## src/rtl/expr_check_pkg.sv

```systemverilog
// Shared state type, signature taps and the expression evaluator for expr_check_pipe.
// The evaluator takes every shape parameter as an argument so one body serves any build.
package expr_check_pkg;

    typedef enum logic [1:0] {
        IDLE = 2'd0,
        RUN  = 2'd1,
        DONE = 2'd2
    } state_t;

    // Feedback taps for the stream signature: bits 15, 13, 12 and 10.
    localparam logic [15:0] SIG_TAPS = 16'hB400;
    localparam int          MAX_W    = 64;

    // Returns sel ? ({rep{a[hi:lo]}, const} & mask) : (!b >> shamt).
    // Only the low ow bits are meaningful; the caller truncates.
    function automatic logic [MAX_W-1:0] expr_eval(
        input logic [MAX_W-1:0] a,
        input logic             b,
        input int               ow,
        input int               field_hi,
        input int               field_lo,
        input int               rep,
        input int               cw,
        input logic [MAX_W-1:0] const_v,
        input logic [MAX_W-1:0] mask,
        input int               shamt
    );
        logic [MAX_W-1:0] t_arm;
        logic [MAX_W-1:0] f_arm;
        int               fw;
        int               k;
        fw    = field_hi - field_lo + 1;
        t_arm = '0;
        f_arm = '0;
        // Walk only the result bits; the constant sits below the replicated field.
        for (int j = 0; j < MAX_W; j++) begin
            if (j < ow) begin
                if (j < cw) begin
                    t_arm[j] = const_v[j] & mask[j];
                end else begin
                    k = j - cw;
                    if (k < rep * fw) begin
                        t_arm[j] = mask[j] & (|((a >> (field_lo + k % fw)) & MAX_W'(1)));
                    end
                end
            end
        end
        if (shamt == 0 && ow > 0) begin
            f_arm[0] = ~b;
        end
        return a[0] ? t_arm : f_arm;
    endfunction

endpackage

```

## src/rtl/expr_check_stage.sv

```systemverilog
// One pipeline register of expr_check_pipe carrying {valid, res, err}.
// Holds everything on stall; data only loads with a valid beat so results persist.
module expr_check_stage #(
    parameter int OW = 2
) (
    input  logic          clk,
    input  logic          rst_n,
    input  logic          hold,
    input  logic          in_valid,
    input  logic [OW-1:0] in_res,
    input  logic          in_err,
    output logic          out_valid,
    output logic [OW-1:0] out_res,
    output logic          out_err
);

    always_ff @(posedge clk or negedge rst_n) begin
        if (!rst_n) begin
            out_valid <= 1'b0;
            out_res   <= '0;
            out_err   <= 1'b0;
        end else if (!hold) begin
            out_valid <= in_valid;
            if (in_valid) begin
                out_res <= in_res;
                out_err <= in_err;
            end
        end
    end

endmodule

```

## src/rtl/expr_check_pipe.sv

```systemverilog
// Clocked expression checker: evaluates, pipelines and compares each beat against its expected value.
// Optional stream signature output enabled by EXPR_CHECK_SIGNATURE_EN.
module expr_check_pipe
    import expr_check_pkg::*;
#(
    parameter int DW       = 8,
    parameter int OW       = 2,
    parameter int FIELD_HI = 3,
    parameter int FIELD_LO = 1,
    parameter int REP      = 7,
    parameter int CW       = 12,
    parameter int CONST    = 201,
    parameter int MASK     = 2,
    parameter int SHAMT    = 15,
    parameter int DEPTH    = 2,
    parameter int ECW      = 8
) (
    input  logic           clk,
    input  logic           rst_n,
    input  logic           start,
    input  logic           in_valid,
    output logic           in_ready,
    input  logic [DW-1:0]  in_a,
    input  logic           in_b,
    input  logic [OW-1:0]  in_exp,
    input  logic           in_last,
    output logic           out_valid,
    input  logic           out_ready,
    output logic [OW-1:0]  out_res,
    output logic           out_err,
    output logic           err_sticky,
    output logic [ECW-1:0] err_cnt,
    output logic           busy,
    output logic           done
`ifdef EXPR_CHECK_SIGNATURE_EN
    ,
    output logic [15:0]    sig
`endif
);

    localparam logic [ECW-1:0] ERR_MAX = {ECW{1'b1}};

    // Handshake: a beat moves on a cycle where valid and ready are both high;
    // ready never depends on valid, and a stalled output holds every stage.
    state_t        state_q, state_d;
    logic          last_taken_q, last_taken_d;
    logic          clr;
    logic          stall, accept, handshake, pipe_empty;
    logic [DEPTH:0] v, e;
    logic [OW-1:0] r [DEPTH+1];

    assign stall      = out_valid && !out_ready;
    assign busy       = (state_q == RUN);
    assign done       = (state_q == DONE);
    assign in_ready   = busy && !last_taken_q && !stall;
    assign accept     = in_valid && in_ready;
    assign handshake  = out_valid && out_ready;
    assign pipe_empty = ~|v[DEPTH:1];

    assign v[0] = accept;
    assign r[0] = OW'(expr_eval(MAX_W'(in_a), in_b, OW, FIELD_HI, FIELD_LO, REP, CW,
                                MAX_W'(CONST), MAX_W'(MASK), SHAMT));
    assign e[0] = (r[0] != in_exp);

    for (genvar i = 0; i < DEPTH; i++) begin : g_stage
        expr_check_stage #(.OW(OW)) u_stage (
            .clk       (clk),
            .rst_n     (rst_n),
            .hold      (stall),
            .in_valid  (v[i]),
            .in_res    (r[i]),
            .in_err    (e[i]),
            .out_valid (v[i+1]),
            .out_res   (r[i+1]),
            .out_err   (e[i+1])
        );
    end

    assign out_valid = v[DEPTH];
    assign out_res   = r[DEPTH];
    assign out_err   = e[DEPTH];

    always_ff @(posedge clk or negedge rst_n) begin
        if (!rst_n) begin
            state_q      <= IDLE;
            last_taken_q <= 1'b0;
        end else begin
            state_q      <= state_d;
            last_taken_q <= last_taken_d;
        end
    end

    always_comb begin
        state_d      = state_q;
        last_taken_d = last_taken_q;
        clr          = 1'b0;
        case (state_q)
            IDLE: begin
                if (start) begin
                    state_d = RUN;
                    clr     = 1'b1;
                end
            end
            RUN: begin
                // No beat can be accepted once last is taken, so the two branches never overlap.
                if (last_taken_q && pipe_empty) begin
                    state_d      = DONE;
                    last_taken_d = 1'b0;
                end else if (accept && in_last) begin
                    last_taken_d = 1'b1;
                end
            end
            DONE: begin
                if (start) begin
                    state_d = RUN;
                    clr     = 1'b1;
                end
            end
            default: state_d = IDLE;
        endcase
    end

    always_ff @(posedge clk or negedge rst_n) begin
        if (!rst_n) begin
            err_sticky <= 1'b0;
            err_cnt    <= '0;
        end else if (clr) begin
            err_sticky <= 1'b0;
            err_cnt    <= '0;
        end else if (handshake && out_err) begin
            err_sticky <= 1'b1;
            if (err_cnt != ERR_MAX) begin
                err_cnt <= err_cnt + ECW'(1);
            end
        end
    end

`ifdef EXPR_CHECK_SIGNATURE_EN
    always_ff @(posedge clk or negedge rst_n) begin
        if (!rst_n) begin
            sig <= '0;
        end else if (clr) begin
            sig <= '0;
        end else if (handshake) begin
            sig <= {sig[14:0], ^(sig & SIG_TAPS)} ^ 16'(out_res);
        end
    end
`endif

endmodule

```

## config.mk

```make
export PLATFORM = asap7
export DESIGN_NAME = expr_check_pipe
export DESIGN_NICKNAME = d
export VERILOG_FILES = /design/src/rtl/expr_check_pkg.sv /design/src/rtl/expr_check_stage.sv /design/src/rtl/expr_check_pipe.sv
export SDC_FILE = /design/constraint.sdc
export NUM_CORES = 1
export LEC_CHECK = 0
export BUFFER_PORTS_ARGS = -buffer_cell BUFx3_ASAP7_75t_R
export CAP_MARGIN = 5
export CORE_UTILIZATION = 52
export CORNER = TC
export CTS_CLUSTER_DIAMETER = 30
export DETAILED_ROUTE_END_ITERATION = 6
export MAX_ROUTING_LAYER = M5
export PLACE_DENSITY = 0.87
export SYNTH_ARGS = -nofsm -noshare
export SYNTH_HDL_FRONTEND = slang
export SYNTH_HIERARCHICAL = 1
export SYNTH_MINIMUM_KEEP_SIZE = 0
export SYNTH_SLANG_ARGS = --single-unit
```

## constraint.sdc

```tcl
# times in ps, capacitances in fF
create_clock -name clk -period 255 [get_ports clk]
set_clock_uncertainty 5 [all_clocks]
set_input_delay 76.5 -clock clk [delete_from_list [all_inputs] [get_ports clk]]
set_output_delay 76.5 -clock clk [all_outputs]
set_load 0.5 [all_outputs]
```

## After elaboration in Yosys (flattened, before gate mapping)

Index checks and enable logic that the tools add are counted.

| cells by class | value |
|---|---|
| add/subtract/negate cells | 1 |
| bitwise logic cells | 1 |
| muxes and demuxes | 12 |
| reductions and logical operators | 24 |
| equality and inequality tests | 5 |

Operators by type and width:

| cell | count |
|---|---|
| 8-bit two-way mux | 3 |
| 2-bit AND reduction | 5 |
| 8-bit by 1-bit adder with 8-bit output, second input constant | 1 |
| 1-bit logical AND | 8 |
| 8-bit != test, second input constant | 1 |
| 2-bit nonzero test | 4 |
| 1-bit two-way mux | 6 |
| 1-bit logical NOT | 4 |
| 2-bit two-way mux | 2 |
| 2-bit by 1-bit != test with 1-bit output, second input constant | 2 |
| 2-bit one-hot mux with 2 select lines | 1 |
| 2-bit OR reduction | 2 |
| 2-bit by 1-bit equality test with 1-bit output, second input constant | 1 |
| 2-bit equality test, second input constant | 1 |
| 2-bit logical NOT | 1 |
| 1-bit inverter | 1 |

| word-level totals | value |
|---|---|
| bits of input ports | 17 |
| logic and storage cells | 51 |
| bits in registers | 16 |

## Logic depth before layout (Yosys ltp)

Gate-level depths: netlist of the first run.

| depth | value |
|---|---|
| word-level depth | 8 |
| depth in mapped cells | 7 |

## Modules after synthesis

Netlist of the first run, hierarchy kept.

By module, submodules not included:

| module | cells each | seq. area each (um^2) | times used | area each (um^2) |
|---|---|---|---|---|
| expr_check_pipe | 72 | 4.549 | 1 | 9.973 |
| expr_check_stage | 18 | 1.516 | 2 | 2.654 |

## Worst setup path before layout of the first run

OpenSTA, ideal clock, no wires.

| timing | value |
|---|---|
| kind | register to register |
| start point | register g_stage[1].u_stage.out_valid |
| end point | register g_stage[0].u_stage.out_err |
| data arrival time | 225.5 ps |
| stages on the path, launching flop included | 8 |
| period minus slack after synthesis | 249.2 ps |
| required time | 231.2 ps |
| path slack | 5.8 ps |
| cells stage by stage | DFFASRHQNx1 -> INVx1 -> INVx1 -> OA211x2 -> BUFx2 -> AND2x2 -> NAND2x2 -> AO21x2 |

| on the way | value |
|---|---|
| word-level cells in the longest chain between the ends | 5 |
| elaborated cells on any way between the ends | 6 |
| those cells by class | bitwise: 1; reduce/logical: 5 |

RTL lines:

| what | RTL line | RTL |
|---|---|---|
| from (decl) | expr_check_stage.sv:12 | `output logic out_valid,` |
| from (signal assigned) | expr_check_stage.sv:23 | `out_valid <= in_valid;` |
| 1-bit logical AND | expr_check_pipe.sv:52 | `assign stall = out_valid && !out_ready;` |
| 1-bit logical NOT | n/a |  |
| 1-bit logical AND | expr_check_pipe.sv:55 | `assign in_ready = busy && !last_taken_q && !stall;` |
| via in_ready | expr_check_pipe.sv:22 | `output logic in_ready,` |
| 1-bit logical AND | expr_check_pipe.sv:56 | `assign accept = in_valid && in_ready;` |
| via accept | expr_check_pipe.sv:48 | `logic stall, accept, handshake, pipe_empty;` |
| 2-bit AND reduction (no line) | n/a |  |
| to (signal assigned) | expr_check_stage.sv:26 | `out_err <= in_err;` |
| to (decl) | expr_check_stage.sv:14 | `output logic out_err` |

The timed path passes the listed nets, and every way through them passes these cells.
A chain may end at the register's enable or synchronous reset.

## Worst setup path after layout of the first run

| timing | value |
|---|---|
| start point | register state_q[0] |
| end point | output port in_ready |

| on the way | value |
|---|---|
| word-level cells in the longest chain between the ends | 3 |

RTL lines:

| what | RTL line | RTL |
|---|---|---|
| from (decl) | expr_check_pipe.sv:45 | `state_t state_q, state_d;` |
| from (signal assigned) | expr_check_pipe.sv:88 | `state_q <= state_d;` |
| 2-bit by 1-bit equality test with 1-bit output | expr_check_pipe.sv:53 | `assign busy = (state_q == RUN);` |
| 1-bit logical AND (2 in series) | expr_check_pipe.sv:55 |  |
| to (decl) | expr_check_pipe.sv:22 |  |

Every way passes these cells.

==> metrics.txt, run 1 <==
Synth cell types 28; port bufs 23; max_slew headroom 0.808; Die W 7.42 um; Synth-to-Final Area Change 40.3%; CTS tree built; Mean Syn Cell Area 0.141 um2; maximum clock frequency 3440 MHz; clock root buffer BUFx2; Lkg Pwr 18.4 nW; clock sink total 20; pin count of the biggest net entering global routing 21; ranking of synthesized cells by area DFFASRHQNx1 (50%), INVx1 (6.0%), AND3x1 (4.6%); gpl congestion 0.567; HP Class primary input to asynchronous set/reset pin; htree depth 1; Clock transition at path regs 35 ps; standard-cell rows 19; total gr overflow 0; Core Region 27.4 um2; flops & latches, synth 20; outcome finished with violations; Initial Util 0.557; vias in the first global route 1083; Mapped Area 15.3 um2; Hold Vio Cnt, Final 0; first-pass GRT wire length 482 um; Worst Tran Pin Value 61.4 ps; die area 55.1 um2; P_sw 0.138 mW; fin. max-slew vios 0; setup ws final -35.6 ps; RR Startpoint err_cnt[3]; failing checks negative setup slack; sequential element share of the synthesized area 0.496; CP Class flop to output pin; DRT iter0 DRCs 10; Routed Antenna Nets 0; CP endpoint kind output pin; Tcrit/Tclk final 1.14; drc violations 0; Vias 1187; Cells after Synth 108; share of cells above drive strength 1 0.447; register-to-register setup slack 7 ps; CTS buffer count 3; top-count cell post-synth INVx1; Logic pwr share 0.539; WHS 19.2 ps; Avg WL per Cell 1.52 um; maximum clock path buffer count 2; Avg Vias per Cell 5.71; internal power 0.251 mW; Post-synth top flop DFFASRHQNx1; # diodes 0; Total GRT Usage 0.0875; placed wire-length estimate 218 um; Net Sw Frac 0.356; crit path launch type flop; RSZ-0062 raised after global routing true; endpoints failing setup 3; Post-Route WL 317 um; peak supply drop 11.4 mV; Nets 188; Synth top cells by count INVx1 (21), DFFASRHQNx1 (20), AND3x1 (8), AND2x2 (6), AO21x2 (6); Yosys top cell area share 0.496; required time of the worst setup path 174 ps; Seq pwr share 0.323; CP Data Arrival Time 209 ps; Clock power frac 0.138; later-pin clock latency in the skew report 47 ps; Initial DRT Pass Iterations 2; CP max FO 3; die height 7.42 um; FF-to-FF End err_cnt[1]; I/O pins 33; Final min period 291 ps; Warnings, synthesis 34; Max Cap Violations 0; Power Dens Cells 18200 nW/um2; cts hold-fix bufs 0; Async S/R FF share, synth 1.00; Total Power 0.389 mW; area leader, netlist DFFASRHQNx1; Register-to-Register Path Depth 4
==> final cells by class <==
cell class | instances | area (um2)
Inverter | 23 | 1.15
Tap cell | 38 | 1.11
Fill cell | 131 | 5.99
Sequential cell | 20 | 7.58
Clock buffer | 4 | 0.394
Tie cell | 22 | 0.962
Multi-Input combinational cell | 59 | 6.39
Timing Repair Buffer | 42 | 3.85
==> flip-flops by register name (all words and copies together) (netlist names) <==
name / flops
last_taken_q: 1
state_q: 2
err_sticky: 1
g_stage.u_stage/out_err: 2
err_cnt: 8
g_stage.u_stage/out_valid: 2
g_stage.u_stage/out_res: 4
==> layout by cell type, fill, tap and decap left out, drive strengths merged <==
| cell | Yosys | layout |
|---|---|---|
| DFFASRHQN | 20 | 20 |
| NOR3 | 1 | 1 |
| INV | 23 | 23 |
| OR5 | 2 | 2 |
| OR4 | 2 | 2 |
| NOR2 | 3 | 3 |
| AND3 | 8 | 8 |
| XNOR2 | 2 | 2 |
| OR2 | 3 | 3 |
| AO21 | 8 | 8 |
| AO32 | 1 | 1 |
| AOI21 | 2 | 2 |
| OA211 | 3 | 3 |
| AND4 | 2 | 2 |
| OR3 | 4 | 4 |
| BUF | 2 | 46 |
| TIELO | 1 | 2 |
| OA21 | 1 | 1 |
| OAI21 | 3 | 3 |
| TIEHI | 3 | 20 |
| AOI211 | 1 | 1 |
| NAND2 | 5 | 5 |
| AND2 | 6 | 6 |
| NAND3 | 2 | 2 |
==> worst max-delay path: stages (launching register included) <==
cell         delay (ps)
DFFASRHQNx1          67
INVx1                15
AND2x2               23
OA211x2              38
BUFx3                20
==> timing repair <==
item,CTS,global route
resized for setup,7,4
cloned,0,0
setup buffers,5,5
pin swaps,0,1
setup endpoints to repair,8,10
==> layer usage <==
| metal | routed length [um] | vias up | global-route usage | part of all wire |
|---|---|---|---|---|
| M1 | - | 450 | - | - |
| M2 | 110 | 642 | 0.143 | 0.35 |
| M3 | 170 | 82 | 0.144 | 0.54 |
| M4 | 24 | 13 | 0.0123 | 0.076 |
| M5 | 12 | 0 | 0.0273 | 0.038 |
| M6 | 0 | 0 | - | 0 |
| M7 | 0 | - | - | 0 |
==> metrics by stage <==
step / std cells / area, um2 / setup slack [ps] / setup TNS, ps / util
after floorplan: 126 / 16.1 / 5.76 / 0 / -
after global placement: 194 / 19.8 / 6.70 / 0 / 0.720
after detailed placement: 194 / 19.8 / 3.92 / 0 / 0.720
after CTS: 203 / 20.8 / -33.2 / -47.0 / 0.759
after global routing: 208 / 21.4 / -40.8 / -71.4 / 0.781
final: 208 / 21.4 / -35.6 / -52.8 / 0.781
==> power groups by stage <==
| stage | Clock, mW | Sequential [mW] | Combinational (mW) |
|---|---|---|---|
| global placement | 0 | 0.127 | 0.172 |
| floorplan | 0 | 0.129 | 0.125 |
| finish | 0.0539 | 0.126 | 0.210 |
| detailed placement | 0 | 0.128 | 0.174 |
| CTS | 0.0542 | 0.126 | 0.197 |
| global route | 0.0563 | 0.127 | 0.218 |
==> how the worst max path moves through the flow <==
| stage | from | end | slack [ps] | depth (start not counted) |
|---|---|---|---|---|
| final | state_q[0] | in_ready | -36 | 4 |
| after global routing | state_q[0] | in_ready | -41 | 4 |
| after CTS | state_q[0] | in_ready | -33 | 4 |
| after detailed placement | g_stage[1].u_stage/out_valid | err_cnt[4] | 4 | 5 |
| after global placement | g_stage[1].u_stage/out_valid | err_cnt[4] | 7 | 5 |
| after floorplan | g_stage[1].u_stage/out_valid | g_stage[0].u_stage/out_err | 6 | 7 |
==> logic make-up after synthesis <==
family / share of synthesized area
other: 0.0115
xor gates and xnor gates: 0.0210
and+or+nand+nor: 0.247
DFF: 0.496
AOI/OAI and AO/OA: 0.138
buffers and inverters: 0.0859
Note: power is estimated with default switching activity, not from simulation.
==> inputs of run 2 (changes only) <==
CTS_CLUSTER_DIAMETER = unset   (was 30)
SKIP_CTS_REPAIR_TIMING = 1   (was unset)
==> run 2 against run 1 <==
The run still ends with negative setup slack unresolved. Non-clock buffer count rose by 1. Combinational power grew 2%. Sequential power about the same. Global-route usage is 0.81 points lower. Register-to-register slack about the same. Largest cell class unchanged.
==> metrics.txt, run 2 (synthesized netlist as in run 1, its figures left out) <==
fin. max-slew vios 0 (unchanged); later-pin clock latency in the skew report 48 ps (was 47 ps); CTS buffer count 3 (unchanged); required time of the worst setup path 174 ps (about the same); Tcrit/Tclk final 1.15 (was 1.14); Lkg Pwr 18.6 nW (was 18.4 nW); maximum clock frequency 3420 MHz (was 3440 MHz); Final Cell Area 21.5 um2 (was 21.4 um2); HP Class primary input to asynchronous set/reset pin (unchanged); Core Region 27.4 um2 (unchanged); Synth-to-Final Area Change 40.9% (was 40.3%); M2 wire length 115 um (was 110 um); Initial DRT Pass Iterations 3 (was 2); CP max-delay cell DFFASRHQNx1 (unchanged); clock sink total 20 (unchanged); Vias 1173 (was 1187); Hold Vio Cnt, Final 0 (unchanged); placed wire-length estimate 218 um (unchanged); CTS tree built (unchanged); Worst Tran Pin Value 61.9 ps (was 61.4 ps); die area 55.1 um2 (unchanged); Final Util 0.785 (was 0.781); DRT iter0 DRCs 20 (was 10); vias in the first global route 1056 (was 1083); clock root buffer BUFx2 (unchanged); maximum clock path buffer count 2 (unchanged); delay-heaviest family, CP flip-flops (unchanged); CP Data Arrival Time 211 ps (was 209 ps); gpl congestion 0.567 (unchanged); Max Cap Violations 0 (unchanged); commonest non-fill, non-tap cell in the layout BUFx3 (unchanged); biggest regs err_cnt x8, g_stage.u_stage/out_res x4 (unchanged); most frequent cells in the layout BUFx3 (40), DFFASRHQNx1 (20), TIEHIx1 (20), INVx1 (16), AND3x1 (7) (was BUFx3 (39), DFFASRHQNx1 (20), TIEHIx1 (20), INVx1 (17), AND3x1 (7)); critical path's largest stage delay 66 ps (was 67 ps); peak supply drop 10.8 mV (was 11.4 mV); max FFs per register 8 (unchanged); Largest Register err_cnt (unchanged); die height 7.42 um (unchanged); first-pass GRT wire length 448 um (was 482 um); Avg Vias per Cell 5.61 (was 5.71); WHS 18.9 ps (was 19.2 ps); Routed Antenna Nets 0 (unchanged); # diodes 0 (unchanged); max_slew headroom 0.806 (was 0.808); RSZ-0062 raised after global routing true (unchanged); Power Dens Cells 18300 nW/um2 (was 18200 nW/um2); pin count of the biggest net entering global routing 21 (unchanged); WL M4 22 um (was 24 um); CP bufs+invs 2 (unchanged); M3 WL 163 um (was 170 um); Clock transition at path regs 35 ps (about the same); share of cells above drive strength 1 0.456 (was 0.447); total gr overflow 0 (unchanged); Area after DPL 19.8 um2 (unchanged); TNS Setup -57.1 ps (was -52.8 ps); I/O pins 33 (unchanged); endpoints failing setup 3 (unchanged); failing checks negative setup slack (unchanged); port bufs 23 (unchanged); Register-to-Register Path Depth 4 (unchanged); Die W 7.42 um (unchanged); Initial Util 0.557 (unchanged); Filler cells 141 (was 131); worst-path cell chain INVx1, AND2x2, OA211x2, BUFx3 (unchanged); CP max FO 3 (unchanged); Total GRT Usage 0.0794 (was 0.0875); CP Class flop to output pin (unchanged); outcome finished with violations (unchanged); setup ws final -37.4 ps (was -35.6 ps); Nets 189 (was 188); Final min period 292 ps (was 291 ps); critical path depth in cells 4 (unchanged); htree depth 1 (unchanged); standard-cell rows 19 (unchanged); Avg WL per Cell 1.50 um (was 1.52 um); drc violations 0 (unchanged); CP endpoint kind output pin (unchanged); Post-Route WL 314 um (was 317 um); crit path launch type flop (unchanged)
[run 2: final timing paths]
| path | startpoint | end | slack, ps |
|---|---|---|---|
| max | state_q[0] | in_ready | -37 |
| min | rst_n | err_sticky | 19 |
| max reg2reg | err_cnt[7] | err_cnt[1] | 6 |
| min reg2reg | g_stage[0].u_stage/out_valid | g_stage[0].u_stage/out_valid | 50 |
| max in group asynchronous | rst_n | g_stage[0].u_stage/out_valid | 203 |
| min in group clk | in_last | last_taken_q | 40 |
[run 2: area by class of cell]
type                    instances  area (um2)  area share
flip-flops and latches         20        7.58       0.352
multi-input cells              59        6.39       0.297
clock buffers                   4       0.394      0.0183
tie cells                      22       0.962      0.0447
inverters                      23        1.17      0.0542
repair buffers                 43        3.94       0.183
well taps                      38        1.11      0.0515
[run 2: routing by layer]
metal | up-vias | share of wire | global-route usage
M4 | 13 | 0.070 | 0.0123
M3 | 66 | 0.52 | 0.126
M6 | 0 | 0 | -
M5 | 0 | 0.038 | 0.0266
M2 | 642 | 0.37 | 0.133
M1 | 452 | - | -
M7 | - | 0 | -
[run 2: stage by stage]
stage	std cells	setup WS (ps)	power, mW
after floorplan	126	5.76	0.253
after global placement	194	6.70	0.299
after detailed placement	194	3.92	0.302
after CTS	198	-51.6	0.354
after global routing	209	-44.8	0.408
final	209	-37.4	0.395
[run 2: report_power, final]
| part | internal [mW] | total (mW) | leakage (nW) | switching (mW) |
|---|---|---|---|---|
| clock network | 0.0253 | 0.0538 | 0.443 | 0.0285 |
| registers | 0.112 | 0.126 | 3.08 | 0.0141 |
| logic | 0.118 | 0.215 | 15.1 | 0.0966 |
| total | 0.256 | 0.395 | 18.6 | 0.139 |
==> inputs of run 3 (changes only) <==
CORE_ASPECT_RATIO = 1.4   (was unset)
GPL_ROUTABILITY_DRIVEN = 0   (was unset)
GPL_TIMING_DRIVEN = 0   (was unset)
==> run 3 against run 2 <==
The flow still finishes with violations (negative setup slack). Routed wire length down 7.6%. Die area is 0.56% higher. Via count down 4.2%. Highest routed layer unchanged.
==> metrics.txt, run 3 (synthesized netlist as in run 1, its figures left out) <==
outcome finished with violations (unchanged); failing checks negative setup slack (unchanged); biggest regs err_cnt x8, g_stage.u_stage/out_res x4 (unchanged); CP Data Arrival Time 229 ps (was 211 ps); pin count of the biggest net entering global routing 21 (unchanged); Total Power 0.364 mW (was 0.395 mW); die height 8.41 um (was 7.42 um); maximum clock path buffer count 2 (unchanged); Final Util 0.737 (was 0.785); die area 55.4 um2 (was 55.1 um2); Hold Vio Cnt, Final 0 (unchanged); Largest Register err_cnt (unchanged); Avg Vias per Cell 5.38 (was 5.61); Core Region 28.2 um2 (was 27.4 um2); htree depth 1 (unchanged); Lkg Pwr 16.6 nW (was 18.6 nW); Die W 6.58 um (was 7.42 um); Post-Route WL 290 um (was 314 um); setup ws final -55.1 ps (was -37.4 ps); Total GRT Usage 0.0832 (was 0.0794); Filler cells 150 (was 141); TNS Setup -84.3 ps (was -57.1 ps); Avg WL per Cell 1.39 um (was 1.50 um); share of cells above drive strength 1 0.411 (was 0.456); vias in the first global route 1037 (was 1056); drc violations 0 (unchanged); Worst Tran Pin Value 64.9 ps (was 61.9 ps); peak supply drop 9.80 mV (was 10.8 mV); Final Cell Area 20.7 um2 (was 21.5 um2); commonest non-fill, non-tap cell in the layout BUFx3 (unchanged); CP endpoint kind output pin (unchanged); DRT iter0 DRCs 32 (was 20); RR Startpoint state_q[0] (was err_cnt[7]); I/O pins 33 (unchanged); CTS tree built (unchanged); CP max FO 5 (was 3); Initial Util 0.542 (was 0.557); most frequent cells in the layout BUFx3 (34), DFFASRHQNx1 (20), TIEHIx1 (20), INVx1 (19), AND3x1 (7) (was BUFx3 (40), DFFASRHQNx1 (20), TIEHIx1 (20), INVx1 (16), AND3x1 (7)); placed wire-length estimate 218 um (unchanged); Clock transition at path regs 35 ps (about the same); standard-cell rows 23 (was 19); endpoints failing setup 6 (was 3); fin. max-slew vios 0 (unchanged); crit path launch type flop (unchanged); Final min period 310 ps (was 292 ps); Max Cap Violations 0 (unchanged); CP Class flop to output pin (unchanged); Synth-to-Final Area Change 35.8% (was 40.9%); crit path from state_q[0] (unchanged); # diodes 0 (unchanged); FF-to-FF End g_stage[0].u_stage/out_err (was err_cnt[1]); M2 wire length 101 um (was 115 um); later-pin clock latency in the skew report 47 ps (was 48 ps); required time of the worst setup path 174 ps (about the same); max FFs per register 8 (unchanged); Vias 1124 (was 1173); clock sink total 20 (unchanged); Power Dens Cells 17500 nW/um2 (was 18300 nW/um2); Initial DRT Pass Iterations 3 (unchanged); Reg area 7.58 um2 (unchanged); WL M4 24 um (was 22 um); Tcrit/Tclk final 1.22 (was 1.15); clock root buffer BUFx2 (unchanged); worst setup path endpoint in_ready (unchanged); M3 WL 155 um (was 163 um); RSZ-0062 raised after global routing true (unchanged); register-to-register setup slack -1 ps (was 6 ps); CTS buffer count 3 (unchanged); Register-to-Register Path Depth 6 (was 4); multi-input logic area 6.23 um2 (was 6.39 um2); total gr overflow 0 (unchanged); HP Class primary input to asynchronous set/reset pin (unchanged); port bufs 23 (unchanged); max_slew headroom 0.797 (was 0.806); first-pass GRT wire length 450 um (was 448 um); Routed Antenna Nets 0 (unchanged); maximum clock frequency 3220 MHz (was 3420 MHz); Area after DPL 19.4 um2 (was 19.8 um2); Nets 181 (was 189)
## run 3: changes by cell type in the layout (fill, tap and decap cells not counted), sizes merged
cell,before,now
BUF,47,39
## run 3: critical path, cell delays in order (launching register included)
cell	delay, ps
DFFASRHQNx1	79
INVx1	18
AND2x2	26
OA211x2	39
BUFx3	20
## run 3: how the worst min path moves through the flow
stage,startpoint,end,slack (ps),cells after the start
3_5_place_dp,g_stage[1].u_stage/out_valid,g_stage[1].u_stage/out_valid,54,1
5_1_grt,rst_n,err_cnt[5],18,1
2_1_floorplan,g_stage[0].u_stage/out_valid,g_stage[0].u_stage/out_valid,50,1
4_1_cts,rst_n,err_sticky,21,1
3_3_place_gp,g_stage[0].u_stage/out_valid,g_stage[0].u_stage/out_valid,51,1
6_report,rst_n,err_sticky,19,1
## run 3: cell type report
type / instances / share of cell area
Tap cell: 46 / 0.0647
Multi-Input combinational cell: 59 / 0.300
Tie cell: 22 / 0.0464
Clock buffer: 4 / 0.0190
Buffer: 1 / 0.00703
Inverter: 23 / 0.0541
Timing Repair Buffer: 34 / 0.143
Sequential cell: 20 / 0.365
## run 3: stage by stage
stage / hold slack [ps] / cells / worst slack [ps]
3_5_place_dp: 53.5 / 195 / -12.8
2_1_floorplan: 49.9 / 126 / 5.76
4_1_cts: 21.3 / 199 / -71.2
6_report: 18.9 / 209 / -55.1
3_3_place_gp: 51.2 / 195 / -12.8
5_1_grt: 18.0 / 209 / -60.5
## run 3: power breakdown
| part | leakage [nW] | internal [mW] | switching (mW) |
|---|---|---|---|
| logic | 13.1 | 0.0952 | 0.0871 |
| clock network | 0.443 | 0.0253 | 0.0279 |
| registers | 3.08 | 0.112 | 0.0164 |
## run 3: routing by layer
metal	GRT usage	part of all wire
M5	0.0227	0.031
M6	-	0
M7	-	0
M2	0.135	0.35
M4	0.0208	0.083
M3	0.133	0.53
